--- config.mk ---
export PLATFORM = ihp-sg13g2
export DESIGN_NAME = irq_controller
export DESIGN_NICKNAME = d
export VERILOG_FILES = /design/src/rtl/irq_pkg.sv /design/src/rtl/irq_prio_enc.sv /design/src/rtl/irq_controller.sv
export SDC_FILE = /design/constraint.sdc
export NUM_CORES = 1
export LEC_CHECK = 0
export BUFFER_PORTS_ARGS = -buffer_cell sg13g2_buf_2
export CAP_MARGIN = 25
export CORE_MARGIN = 17
export CORE_UTILIZATION = 40
export CTS_CLUSTER_DIAMETER = 40
export DETAILED_ROUTE_END_ITERATION = 10
export HOLD_SLACK_MARGIN = 0.12
export PLACE_DENSITY = 0.77
export SLEW_MARGIN = 40
export SYNTH_ARGS = -nofsm -noshare
export SYNTH_HDL_FRONTEND = slang
export SYNTH_SLANG_ARGS = --single-unit
--- constraint.sdc ---
create_clock -name clk_i -period 1.4 [get_ports clk_i]
set_clock_uncertainty 0.2 [all_clocks]
set_input_delay 0.28 -clock clk_i [delete_from_list [all_inputs] [get_ports clk_i]]
set_output_delay 0.28 -clock clk_i [all_outputs]
set_load 0.05 [all_outputs]
--- src/rtl/irq_pkg.sv ---
// Shared types and constants for the interrupt controller.
package irq_pkg;

    localparam int IRQ_MAX   = 16;
    localparam int IRQ_IDX_W = $clog2(IRQ_MAX);

    localparam logic [31:0] IRQ_CAUSE_BASE = 32'h8000_0010;

    typedef enum logic [1:0] {
        IDLE,
        REQ,
        SVC,
        ACK
    } irq_state_t;

endpackage

--- src/rtl/irq_prio_enc.sv ---
// Lowest-index-wins priority encoder over the candidate interrupt vector.
module irq_prio_enc
    import irq_pkg::*;
#(
    parameter int N_IRQ = 16
) (
    input  logic [N_IRQ-1:0]     vec,
    output logic                 valid,
    output logic [IRQ_IDX_W-1:0] idx
);

    // Scan from the top down so the lowest set bit is the last one written.
    always_comb begin
        valid = |vec;
        idx   = '0;
        for (int i = N_IRQ - 1; i >= 0; i--) begin
            if (vec[i]) begin
                idx = IRQ_IDX_W'(i);
            end
        end
    end

endmodule

--- src/rtl/irq_controller.sv ---
// Single-level interrupt controller in front of the core's irq_req/irq_ret pair.
// Optional macro IRQ_EDGE_EN switches inputs from level- to rising-edge-sensitive.
module irq_controller
    import irq_pkg::*;
#(
    parameter int N_IRQ = 16
) (
    input  logic             clk_i,
    input  logic             rst_i,
    input  logic [N_IRQ-1:0] irq_lines_i,
    input  logic [N_IRQ-1:0] irq_mask_i,
    input  logic             stall_i,
    input  logic             irq_ret_i,
    output logic             irq_req_o,
    output logic [31:0]      irq_cause_o,
    output logic [N_IRQ-1:0] irq_ack_o,
    output logic             irq_busy_o
);

    irq_state_t           state;
    logic [IRQ_IDX_W-1:0] sel_idx;
    logic [N_IRQ-1:0]     sel_onehot;
    logic [N_IRQ-1:0]     candidate;
    logic                 cand_valid;
    logic [IRQ_IDX_W-1:0] cand_idx;

    // Decode the committed source into its one-hot line position.
    always_comb begin
        sel_onehot = '0;
        for (int i = 0; i < N_IRQ; i++) begin
            sel_onehot[i] = (sel_idx == IRQ_IDX_W'(i));
        end
    end

`ifdef IRQ_EDGE_EN
    logic [N_IRQ-1:0] line_q;
    logic [N_IRQ-1:0] pending;

    // Capture rising edges; a fresh edge in the ACK cycle beats the clear.
    always_ff @(posedge clk_i) begin
        if (!rst_i) begin
            line_q  <= '0;
            pending <= '0;
        end else begin
            line_q  <= irq_lines_i;
            pending <= (pending & ~((state == ACK) ? sel_onehot : '0))
                     | (irq_lines_i & ~line_q);
        end
    end

    assign candidate = pending & irq_mask_i;
`else
    assign candidate = irq_lines_i & irq_mask_i;
`endif

    irq_prio_enc #(
        .N_IRQ (N_IRQ)
    ) u_prio_enc (
        .vec   (candidate),
        .valid (cand_valid),
        .idx   (cand_idx)
    );

    // Request/service/acknowledge sequencing with all outputs registered.
    always_ff @(posedge clk_i) begin
        if (!rst_i) begin
            state       <= IDLE;
            sel_idx     <= '0;
            irq_req_o   <= 1'b0;
            irq_cause_o <= '0;
            irq_ack_o   <= '0;
            irq_busy_o  <= 1'b0;
        end else begin
            case (state)
                IDLE: begin
                    irq_ack_o <= '0;
                    if (cand_valid) begin
                        state       <= REQ;
                        sel_idx     <= cand_idx;
                        irq_cause_o <= IRQ_CAUSE_BASE
                                     + {{(32 - IRQ_IDX_W){1'b0}}, cand_idx};
                        irq_req_o   <= 1'b1;
                        irq_busy_o  <= 1'b1;
                    end
                end
                REQ: begin
                    if (!stall_i) begin
                        state     <= SVC;
                        irq_req_o <= 1'b0;
                    end
                end
                SVC: begin
                    if (irq_ret_i) begin
                        state     <= ACK;
                        irq_ack_o <= sel_onehot;
                    end
                end
                ACK: begin
                    state      <= IDLE;
                    irq_ack_o  <= '0;
                    irq_busy_o <= 1'b0;
                end
                default: begin
                    state      <= IDLE;
                    irq_req_o  <= 1'b0;
                    irq_ack_o  <= '0;
                    irq_busy_o <= 1'b0;
                end
            endcase
        end
    end

endmodule

==> results of run 1 <==
-- area by class of cell --
class                      count  area, um^2  share of cell area, %
tie                           51         370                   10.4
multi-input combinational    116        1090                   30.5
clock inverter                 3        16.3                  0.457
clock buffer                   5        72.6                   2.03
inverter                       8        45.4                   1.27
timing repair buffer          86         757                   21.2
sequential                    25        1220                   34.3
-- registers in the layout (all words and copies together) (netlist names) --
name	flops
state	2
irq_cause_o	2
irq_req_o	1
sel_idx	3
irq_busy_o	1
irq_ack_o	16
-- kinds of logic (layout without fill, tap and decap cells) --
kind of cell | count (synthesis) | after routing | share of synthesized area, %
and+or+nand+nor | 63 | 63 | 21.0
other | 2 | 51 | 0.556
buffers and inverters | 41 | 102 | 10.9
AOI/OAI and AO/OA | 53 | 53 | 20.6
DFF | 25 | 25 | 46.9
-- metal layers --
metal	vias to the layer above	wire length [um]
Metal1	812	-
Metal2	632	3050
Metal3	19	2980
Metal4	0	64
Metal5	-	0
-- stage by stage --
step / hold slack (ns) / power, mW / instance area, um^2 / util, % / cells
finish: 0.116 / 1.61 / 3570 / 59.0 / 294
global placement: 0.0996 / 1.31 / 3430 / 56.6 / 281
floorplan: 0.111 / 1.24 / 2970 / - / 233
CTS: 0.123 / 1.61 / 3550 / 58.6 / 291
detailed placement: 0.113 / 1.32 / 3430 / 56.6 / 281
global route: 0.136 / 1.68 / 3570 / 59.0 / 294
-- power by group through the flow --
stage / Combinational (mW) / Sequential (mW) / Clock, mW
after floorplan: 0.190 / 1.05 / 0
after global placement: 0.293 / 1.02 / 0
after detailed placement: 0.296 / 1.02 / 0
after CTS: 0.300 / 1.01 / 0.296
after global routing: 0.338 / 1.01 / 0.327
final: 0.311 / 1.01 / 0.289
-- worst min-delay path, stage by stage (launching register included) --
cell and delay [ns]:
dfrbpq_1 0.19, inv_1 0.03, a21oi_1 0.06
-- worst max path at each step --
stage | start | to | slack, ns | depth (start not counted)
6_report | rst_i | irq_ack_o[3] | 0.12 | 6
4_1_cts | rst_i | irq_ack_o[2] | 0.05 | 6
3_5_place_dp | irq_mask_i[14] | irq_cause_o[4] | 0.03 | 6
5_1_grt | rst_i | irq_ack_o[5] | 0.07 | 6
2_1_floorplan | irq_mask_i[6] | irq_busy_o | 0.13 | 5
3_3_place_gp | irq_mask_i[14] | irq_cause_o[4] | 0.04 | 6
-- repair_timing --
action                                  CTS  global route
endpoints found under the setup margin    0             5
resized for setup                         0             1
setup buffers                             0             3
endpoints found under the hold margin     6             0
hold buffers                              2             0
-- cell usage after synthesis, drive strengths merged --
cell | number | area [um^2]
a21oi | 9 | 81.6
a221oi | 2 | 29.0
a22oi | 26 | 282
and2 | 8 | 72.6
and3 | 3 | 38.1
buf | 33 | 241
dfrbpq | 25 | 1220
inv | 8 | 43.5
nand2 | 8 | 58.1
nand2b | 4 | 36.3
nand3 | 5 | 45.4
nand3b | 1 | 12.7
nand4 | 4 | 43.5
nor2 | 21 | 152
nor2b | 3 | 27.2
nor4 | 4 | 43.5
o21ai | 16 | 145
or2 | 2 | 20.0
tiehi | 1 | 7.26
tielo | 1 | 7.26
==> results by group, run 1 <==
Place
  • Hpwl dp: 5140 um
  • Pre-CTS setup slack: 0.0305 ns
  • RePlAce Congestion: 0.602
  • IO buf count: 59

Timing
  • Max-fanout violation count: 0
  • Setup TNS: 0 ns
  • Fin. Hold Viols: 0
  • Slew Limit Fails: 0
  • Setup ws final: 0.119 ns
  • Measured slew at the worst slew-check pin: 0.206 ns
  • Min Tclk post-route: 1.28 ns
  • Final Cycle Share: 91.5%
  • RSZ-0062 raised after global routing: false
  • Fmax: 0.780 GHz
  • Final setup vio count: 0
  • Max_slew headroom: 91.8%

Detailed routing
  • WL final: 6100 um
  • DRC viols: 0
  • Initial DRC count: 65
  • Post-DRT Antenna Nets: 0
  • Via density: 4.98
  • Via Count: 1463
  • Wire length per cell: 20.7 um
  • First drt pass iteration count: 4

Worst hold path
  • Hold path depth: 2
  • Hold Crit Endpoint: irq_cause_o[4]
  • HP Start: irq_cause_o[4]
  • Type of the worst min-delay path: register to register

Worst setup path
  • Crit. End Element: register
  • Most used cell, CP: buf_2
  • CP max-delay cell: dlygate4sd3_1
  • CP peak stage delay: 0.36 ns
  • Critical path data arrival time: 1.16 ns
  • Worst Path Max Fanout: 7
  • R2R Path End: irq_ack_o[12]
  • Worst reg2reg startpoint: state[0]
  • Critical-path cell list: dlygate4sd3_1, buf_2, inv_2, buf_2, buf_1, nor2_1
  • Reg2reg path depth: 6
  • Crit start category: primary input
  • Reg2Reg Setup Slack: 0.16 ns
  • Crit path max-delay family: buffers and inverters
  • Crit Path Category: primary input to register
  • Critical path buffers and inverters: 5
  • Critical path required time: 1.28 ns

Cells and area
  • # diodes: 0
  • Share of layout cells above drive strength 1: 23.8%
  • Most frequent cells in the layout: 63 x buf_2, 26 x a22oi_1, 26 x tielo
  • Commonest non-fill, non-tap cell in the layout: buf_2
  • Area grow syn2layout: 36.8%
  • Net count, final: 329
  • Number of filler cells placed in the layout: 325

Floorplan
  • # Taps: 0
  • IO Count: 86
  • Row Count: 20
  • Die height: 115 um
  • Die width: 115 um
  • Initial core utilization: 43.1%
  • Die area: 13200 um^2
  • Core area: 6060 um^2

Global routing
  • Gr ovfl total: 0
  • Total GRT Usage: 6.43%
  • Metal4 Resource Use GR: 0%
  • Initial antenna violation count: 0
  • Pin count of the biggest net entering global routing: 9
  • Grt peak-use layer: Metal2
  • First-pass GRT wire length: 9450 um
  • Vias in the first global route: 1564
  • GR Layer Usage Metal3: 11.1%
  • GR Util Metal2: 15.1%

Outcome
  • Status: complete, no violations

Power and ir drop
  • P_sw: 0.382 mW
  • Comb pwr share: 19.3%
  • Leak pwr: 175 nW
  • Flop pwr share: 62.8%
  • Peak VDD IR: 2650 uV
  • Clock network fraction of total power: 17.9%
  • Pint: 1.23 mW
  • Pwr per Cell Area: 450 nW/um^2
  • Net Sw Frac: 23.7%

Synth
  • #FFs+latches synth: 25
  • Distinct cell type count of the synthesized netlist: 22
  • Sequential-to-total area share from yosys stat: 46.9%
  • Syn Inst Count: 184
  • Ys Warns: 1
  • Syn Area/Cell: 14.2 um^2
  • Mapped Area: 2610 um^2

Run
  • MaxCap Viol Count: 0

CTS
  • TritonCTS clock tree: built
  • Worst-path clk slew: 0.05 ns
  • CTS Sinks: 25
  • CTS buffer count: 5
  • Root Driver: buf_4
  • CTS max path bufs: 2
  • Later-pin clock latency in the skew report: 0.19 ns
  • H-tree lvl count: 2
No activity file was read; power rests on OpenSTA's default activity.
==> run 2, diff against run 1 <==
PLACE_DENSITY = not set   (was 0.77)
PLACE_DENSITY_LB_ADDON = 0.2   (was not set)
==> run 2 against run 1 <==
Hold slack gained 0.0035 ns. Non-clock buffer count shrank 5. Via count down 4.6%. Die area unchanged. Total power down 0.47%.
==> results by group, run 2 (synthesis results as in run 1) <==
Timing
  • Measured slew at the worst slew-check pin: 0.215 ns (+0.00938 ns)
  • Final setup vio count: 0 (unchanged)
  • Fin. Hold Viols: 0 (unchanged)
  • Max_slew headroom: 91.4% (-0.37 points)
  • Final Cycle Share: 93.8% (+2.2 points)
  • Min Tclk post-route: 1.31 ns (+0.0311 ns)
  • Setup TNS: 0 ns (unchanged)
  • Slew Limit Fails: 0 (unchanged)
  • RSZ-0062 raised after global routing: false
  • Fmax: 0.762 GHz (-2.4%)
  • Max-fanout violation count: 0 (unchanged)

Worst setup path
  • CP startpoint: rst_i
  • Critical path data arrival time: 1.18 ns (+0.02 ns)
  • Worst Path Max Fanout: 8 (+1)
  • Worst reg2reg startpoint: state[0]
  • Critical path required time: 1.27 ns (about the same)
  • Crit. End Element: register
  • Crit start category: primary input
  • Crit Path Category: primary input to register

Global routing
  • Vias in the first global route: 1504 (-3.8%)
  • First-pass GRT wire length: 9110 um (-3.6%)
  • Total GRT Usage: 6.24% (-0.19 points)
  • Pin count of the biggest net entering global routing: 9 (unchanged)
  • Gr ovfl total: 0 (unchanged)
  • Initial antenna violation count: 0 (unchanged)

Cells and area
  • Max reg flops: 16 (unchanged)
  • Number of filler cells placed in the layout: 363 (+12%)
  • Commonest non-fill, non-tap cell in the layout: buf_2
  • Most frequent cells in the layout: 62 x buf_2, 26 x a22oi_1, 26 x tielo
  • Regs by FF count: irq_ack_o: 16 flops, sel_idx: 3 flops
  • # diodes: 0 (unchanged)
  • Area grow syn2layout: 35.6%
  • Biggest register: irq_ack_o
  • Post-route cell area: 3540 um^2 (-0.86%)
  • Net count, final: 324 (-1.5%)
  • Share of layout cells above drive strength 1: 23.5% (-0.28 points)

Detailed routing
  • Via Count: 1396 (-4.6%)
  • WL final: 5840 um (-4.2%)
  • DRC viols: 0 (unchanged)
  • First drt pass iteration count: 4 (unchanged)
  • Via density: 4.83 (-2.9%)
  • Wire length per cell: 20.2 um (-2.6%)
  • Initial DRC count: 55 (-15%)
  • Post-DRT Antenna Nets: 0 (unchanged)

CTS
  • TritonCTS clock tree: built
  • Post-CTS Setup Repair Bufs: 0 (unchanged)
  • CTS max path bufs: 2 (unchanged)
  • H-tree lvl count: 2 (unchanged)
  • CTS Sinks: 25 (unchanged)
  • CTS buffer count: 5 (unchanged)
  • Root Driver: buf_4
  • Later-pin clock latency in the skew report: 0.19 ns (about the same)
  • Worst-path clk slew: 0.04 ns (about the same)

Worst hold path
  • Type of the worst min-delay path: register to register
  • HP Start: irq_ack_o[14]

Floorplan
  • Core area: 6060 um^2 (unchanged)
  • Row Count: 20 (unchanged)
  • Die area: 13200 um^2 (unchanged)
  • # Taps: 0 (unchanged)
  • IO Count: 86 (unchanged)
  • Die height: 115 um (unchanged)
  • Die width: 115 um (unchanged)
  • Initial core utilization: 43.1% (unchanged)

Place
  • Placement Cell Area: 3410 um^2 (-0.64%)
  • Hpwl dp: 4900 um (-4.7%)
  • IO buf count: 59 (unchanged)
  • RePlAce Congestion: 0.570 (-5.4%)

Power and ir drop
  • Peak VDD IR: 2410 uV (-9.4%)
  • Leak pwr: 169 nW (-3.2%)
  • Pwr per Cell Area: 452 nW/um^2 (+0.39%)

Outcome
  • Status: complete, no violations

Run
  • MaxCap Viol Count: 0 (unchanged)
## run 2: cell count changes in the layout (fill, tap and decap cells not counted), sizes merged
cell	change
dlygate4sd3	+1
buf	-6
## run 2: per-layer routing
layer | up-vias | global-route usage, % | wire length [um]
Metal5 | - | 0 | 0
Metal4 | 0 | 0 | 47
Metal3 | 6 | 11.1 | 2870
Metal2 | 585 | 14.1 | 2920
Metal1 | 805 | - | -
## run 2: area by class of cell
type                            instances  area (um^2)  area share (%)
Clock buffer                            5         72.6            2.05
Tie cell                               51          370            10.4
Multi-Input combinational cell        116         1090            30.7
Inverter                                8         43.5            1.23
Clock inverter                          3         16.3           0.461
Sequential cell                        25         1220            34.6
Timing Repair Buffer                   81          728            20.5
## run 2: path summary, 6_finish.rpt
check        slack [ns]             to  depth (start not counted)
max                0.09  irq_ack_o[14]                          5
min                0.12  irq_ack_o[14]                          2
max reg2reg        0.21  irq_ack_o[12]                          6
min reg2reg        0.12  irq_ack_o[14]                          2
## run 2: repair_timing
action / in CTS / in global routing
endpoints found under the hold margin: 7 / 0
hold buffers: 3 / 0
gates resized for setup: 0 / 0
## run 2: stage by stage
stage | hold WS [ns] | setup slack, ns | util (%) | total power, mW | instances
2_1_floorplan | 0.111 | 0.129 | - | 1.24 | 233
3_3_place_gp | 0.0969 | 0.0247 | 56.2 | 1.31 | 278
3_5_place_dp | 0.103 | 0.0102 | 56.2 | 1.32 | 278
4_1_cts | 0.123 | 0.0792 | 58.5 | 1.61 | 289
5_1_grt | 0.139 | 0.0439 | 58.5 | 1.67 | 289
6_report | 0.119 | 0.0874 | 58.5 | 1.60 | 289
## run 2: power breakdown
group / switching [mW] / internal (mW)
Combinational: 0.210 / 0.0948
Clock: 0.149 / 0.138
Sequential: 0.0159 / 0.993
Total: 0.376 / 1.23
## run 2: critical path: stages
cell,delay [ns]
dlygate4sd3_1,0.36
buf_2,0.11
inv_1,0.14
buf_1,0.21
nor2_1,0.08
==> run 3, diff against run 2 <==
MAX_ROUTING_LAYER = Metal4   (was not set)
==> run 3 against run 2 <==
Die area stayed put. Sequential power hardly changed. Sequential cell count stayed put.
==> results by group, run 3 (synthesis results as in run 1) <==
Outcome
  • Status: complete, no violations

Cells and area
  • Post-route cell area: 3540 um^2 (unchanged)
  • Net count, final: 324 (unchanged)
  • # diodes: 0 (unchanged)
  • Commonest non-fill, non-tap cell in the layout: buf_2
  • Area grow syn2layout: 35.6% (unchanged)
  • Biggest register: irq_ack_o
  • Regs by FF count: irq_ack_o: 16 flops, sel_idx: 3 flops
  • Share of layout cells above drive strength 1: 23.5% (unchanged)
  • Number of filler cells placed in the layout: 363 (unchanged)
  • Max reg flops: 16 (unchanged)
  • Fin util: 58.5% (unchanged)
  • Most frequent cells in the layout: 62 x buf_2, 26 x a22oi_1, 26 x tielo

Floorplan
  • Initial core utilization: 43.1% (unchanged)
  • Core area: 6060 um^2 (unchanged)
  • Die height: 115 um (unchanged)
  • Row Count: 20 (unchanged)
  • IO Count: 86 (unchanged)
  • # Taps: 0 (unchanged)
  • Die area: 13200 um^2 (unchanged)
  • Die width: 115 um (unchanged)

CTS
  • CTS buffer count: 5 (unchanged)
  • CTS Sinks: 25 (unchanged)
  • Post-CTS Setup Repair Bufs: 0 (unchanged)
  • H-tree lvl count: 2 (unchanged)
  • CTS max path bufs: 2 (unchanged)
  • Later-pin clock latency in the skew report: 0.19 ns (about the same)
  • Root Driver: buf_4
  • TritonCTS clock tree: built
  • Worst-path clk slew: 0.04 ns (about the same)

Detailed routing
  • DRC viols: 0 (unchanged)
  • WL final: 5820 um (-0.31%)
  • Wire length per cell: 20.1 um (-0.31%)
  • Initial DRC count: 52 (-5.5%)
  • Post-DRT Antenna Nets: 0 (unchanged)
  • First drt pass iteration count: 6 (+2)
  • Via density: 4.94 (+2.2%)
  • Via Count: 1427 (+2.2%)

Worst setup path
  • Critical path data arrival time: 1.17 ns (about the same)
  • R2R Path End: irq_ack_o[12]
  • Worst Path Max Fanout: 8 (unchanged)
  • Critical path required time: 1.27 ns (about the same)
  • Crit Path Category: primary input to register
  • Critical-path cell list: dlygate4sd3_1, buf_2, inv_1, buf_1, nor2_1
  • Reg2reg path depth: 6 (unchanged)
  • CP max-delay cell: dlygate4sd3_1
  • Crit start category: primary input
  • Worst reg2reg startpoint: state[0]
  • Crit. End Element: register
  • CP peak stage delay: 0.36 ns (about the same)
  • CP startpoint: rst_i
  • Reg2Reg Setup Slack: 0.20 ns (about the same)

Worst hold path
  • Type of the worst min-delay path: register to register
  • Hold path depth: 2 (unchanged)
  • HP Start: irq_ack_o[14]
  • Hold Crit Endpoint: irq_ack_o[14]

Timing
  • Max-fanout violation count: 0 (unchanged)
  • Fmax: 0.768 GHz (+0.78%)
  • Setup ws final: 0.0975 ns (+0.0101 ns)
  • Max_slew headroom: 91.6% (+0.16 points)
  • Measured slew at the worst slew-check pin: 0.211 ns (-0.00412 ns)
  • Final setup vio count: 0 (unchanged)
  • Min Tclk post-route: 1.30 ns (-0.0101 ns)
  • Final Cycle Share: 93.0% (-0.72 points)
  • Fin. Hold Viols: 0 (unchanged)
  • Setup TNS: 0 ns (unchanged)
  • Slew Limit Fails: 0 (unchanged)
  • RSZ-0062 raised after global routing: false

Place
  • RePlAce Congestion: 0.715 (+26%)
  • Hpwl dp: 4900 um (unchanged)
  • Pre-CTS setup slack: 0.0102 ns (unchanged)
  • IO buf count: 59 (unchanged)
  • Placement Cell Area: 3410 um^2 (unchanged)

Power and ir drop
  • Tot Pwr: 1.60 mW (about the same)
  • Peak VDD IR: 2390 uV (-0.70%)
  • Leak pwr: 169 nW (unchanged)
  • Pwr per Cell Area: 452 nW/um^2 (about the same)

Global routing
  • First-pass GRT wire length: 9100 um (about the same)
  • Gr ovfl total: 0 (unchanged)
  • Initial antenna violation count: 0 (unchanged)
  • Vias in the first global route: 1518 (+0.93%)
  • Total GRT Usage: 8.66% (+2.4 points)
  • Pin count of the biggest net entering global routing: 9 (unchanged)

Run
  • MaxCap Viol Count: 0 (unchanged)
run 3: cell counts in the layout (fill, tap and decap cells not counted):
No cell type changed its count.
run 3: area by class of cell:
cell class | instances | area, um^2 | area share (%)
clock inverters | 3 | 16.3 | 0.461
inverters | 8 | 43.5 | 1.23
multi-input cells | 116 | 1090 | 30.7
tie cells | 51 | 370 | 10.4
flip-flops and latches | 25 | 1220 | 34.6
repair buffers | 81 | 728 | 20.5
clock buffers | 5 | 72.6 | 2.05
run 3: per-layer routing:
layer	track usage, %	vias to the layer above	wire, um
Metal5	-	-	0
Metal1	-	805	-
Metal2	14.1	604	2880
Metal3	11.1	18	2850
Metal4	0	0	84
run 3: through the flow:
step	hold WS (ns)	std cells
final	0.119	289
after global routing	0.139	289
after CTS	0.123	289
after detailed placement	0.103	278
after global placement	0.0969	278
after floorplan	0.111	233
run 3: how the worst max path moves through the flow:
stage	endpoint	slack, ns	cells after the start
finish	irq_ack_o[14]	0.1	5
global route	irq_ack_o[14]	0.04	5
CTS	irq_ack_o[14]	0.08	5
detailed placement	irq_busy_o	0.01	7
global placement	state[0]	0.02	7
floorplan	irq_busy_o	0.13	5
run 3: report_power, final:
group,total [mW],internal (mW),switching (mW)
sequential,1.01,0.993,0.0156
combinational,0.305,0.0948,0.210
clock,0.288,0.138,0.150
total,1.60,1.23,0.376
run 3: worst max-delay path, delay by kind of cell:
kind | cells | cell delay [ns]
buffers and inverters | 4 | 0.82
AND/OR/NAND/NOR | 1 | 0.07
run 3: timing repair:
item	in CTS	in global routing
hold buffers	3	0
resized for setup	0	0
endpoints found under the hold margin	7	0
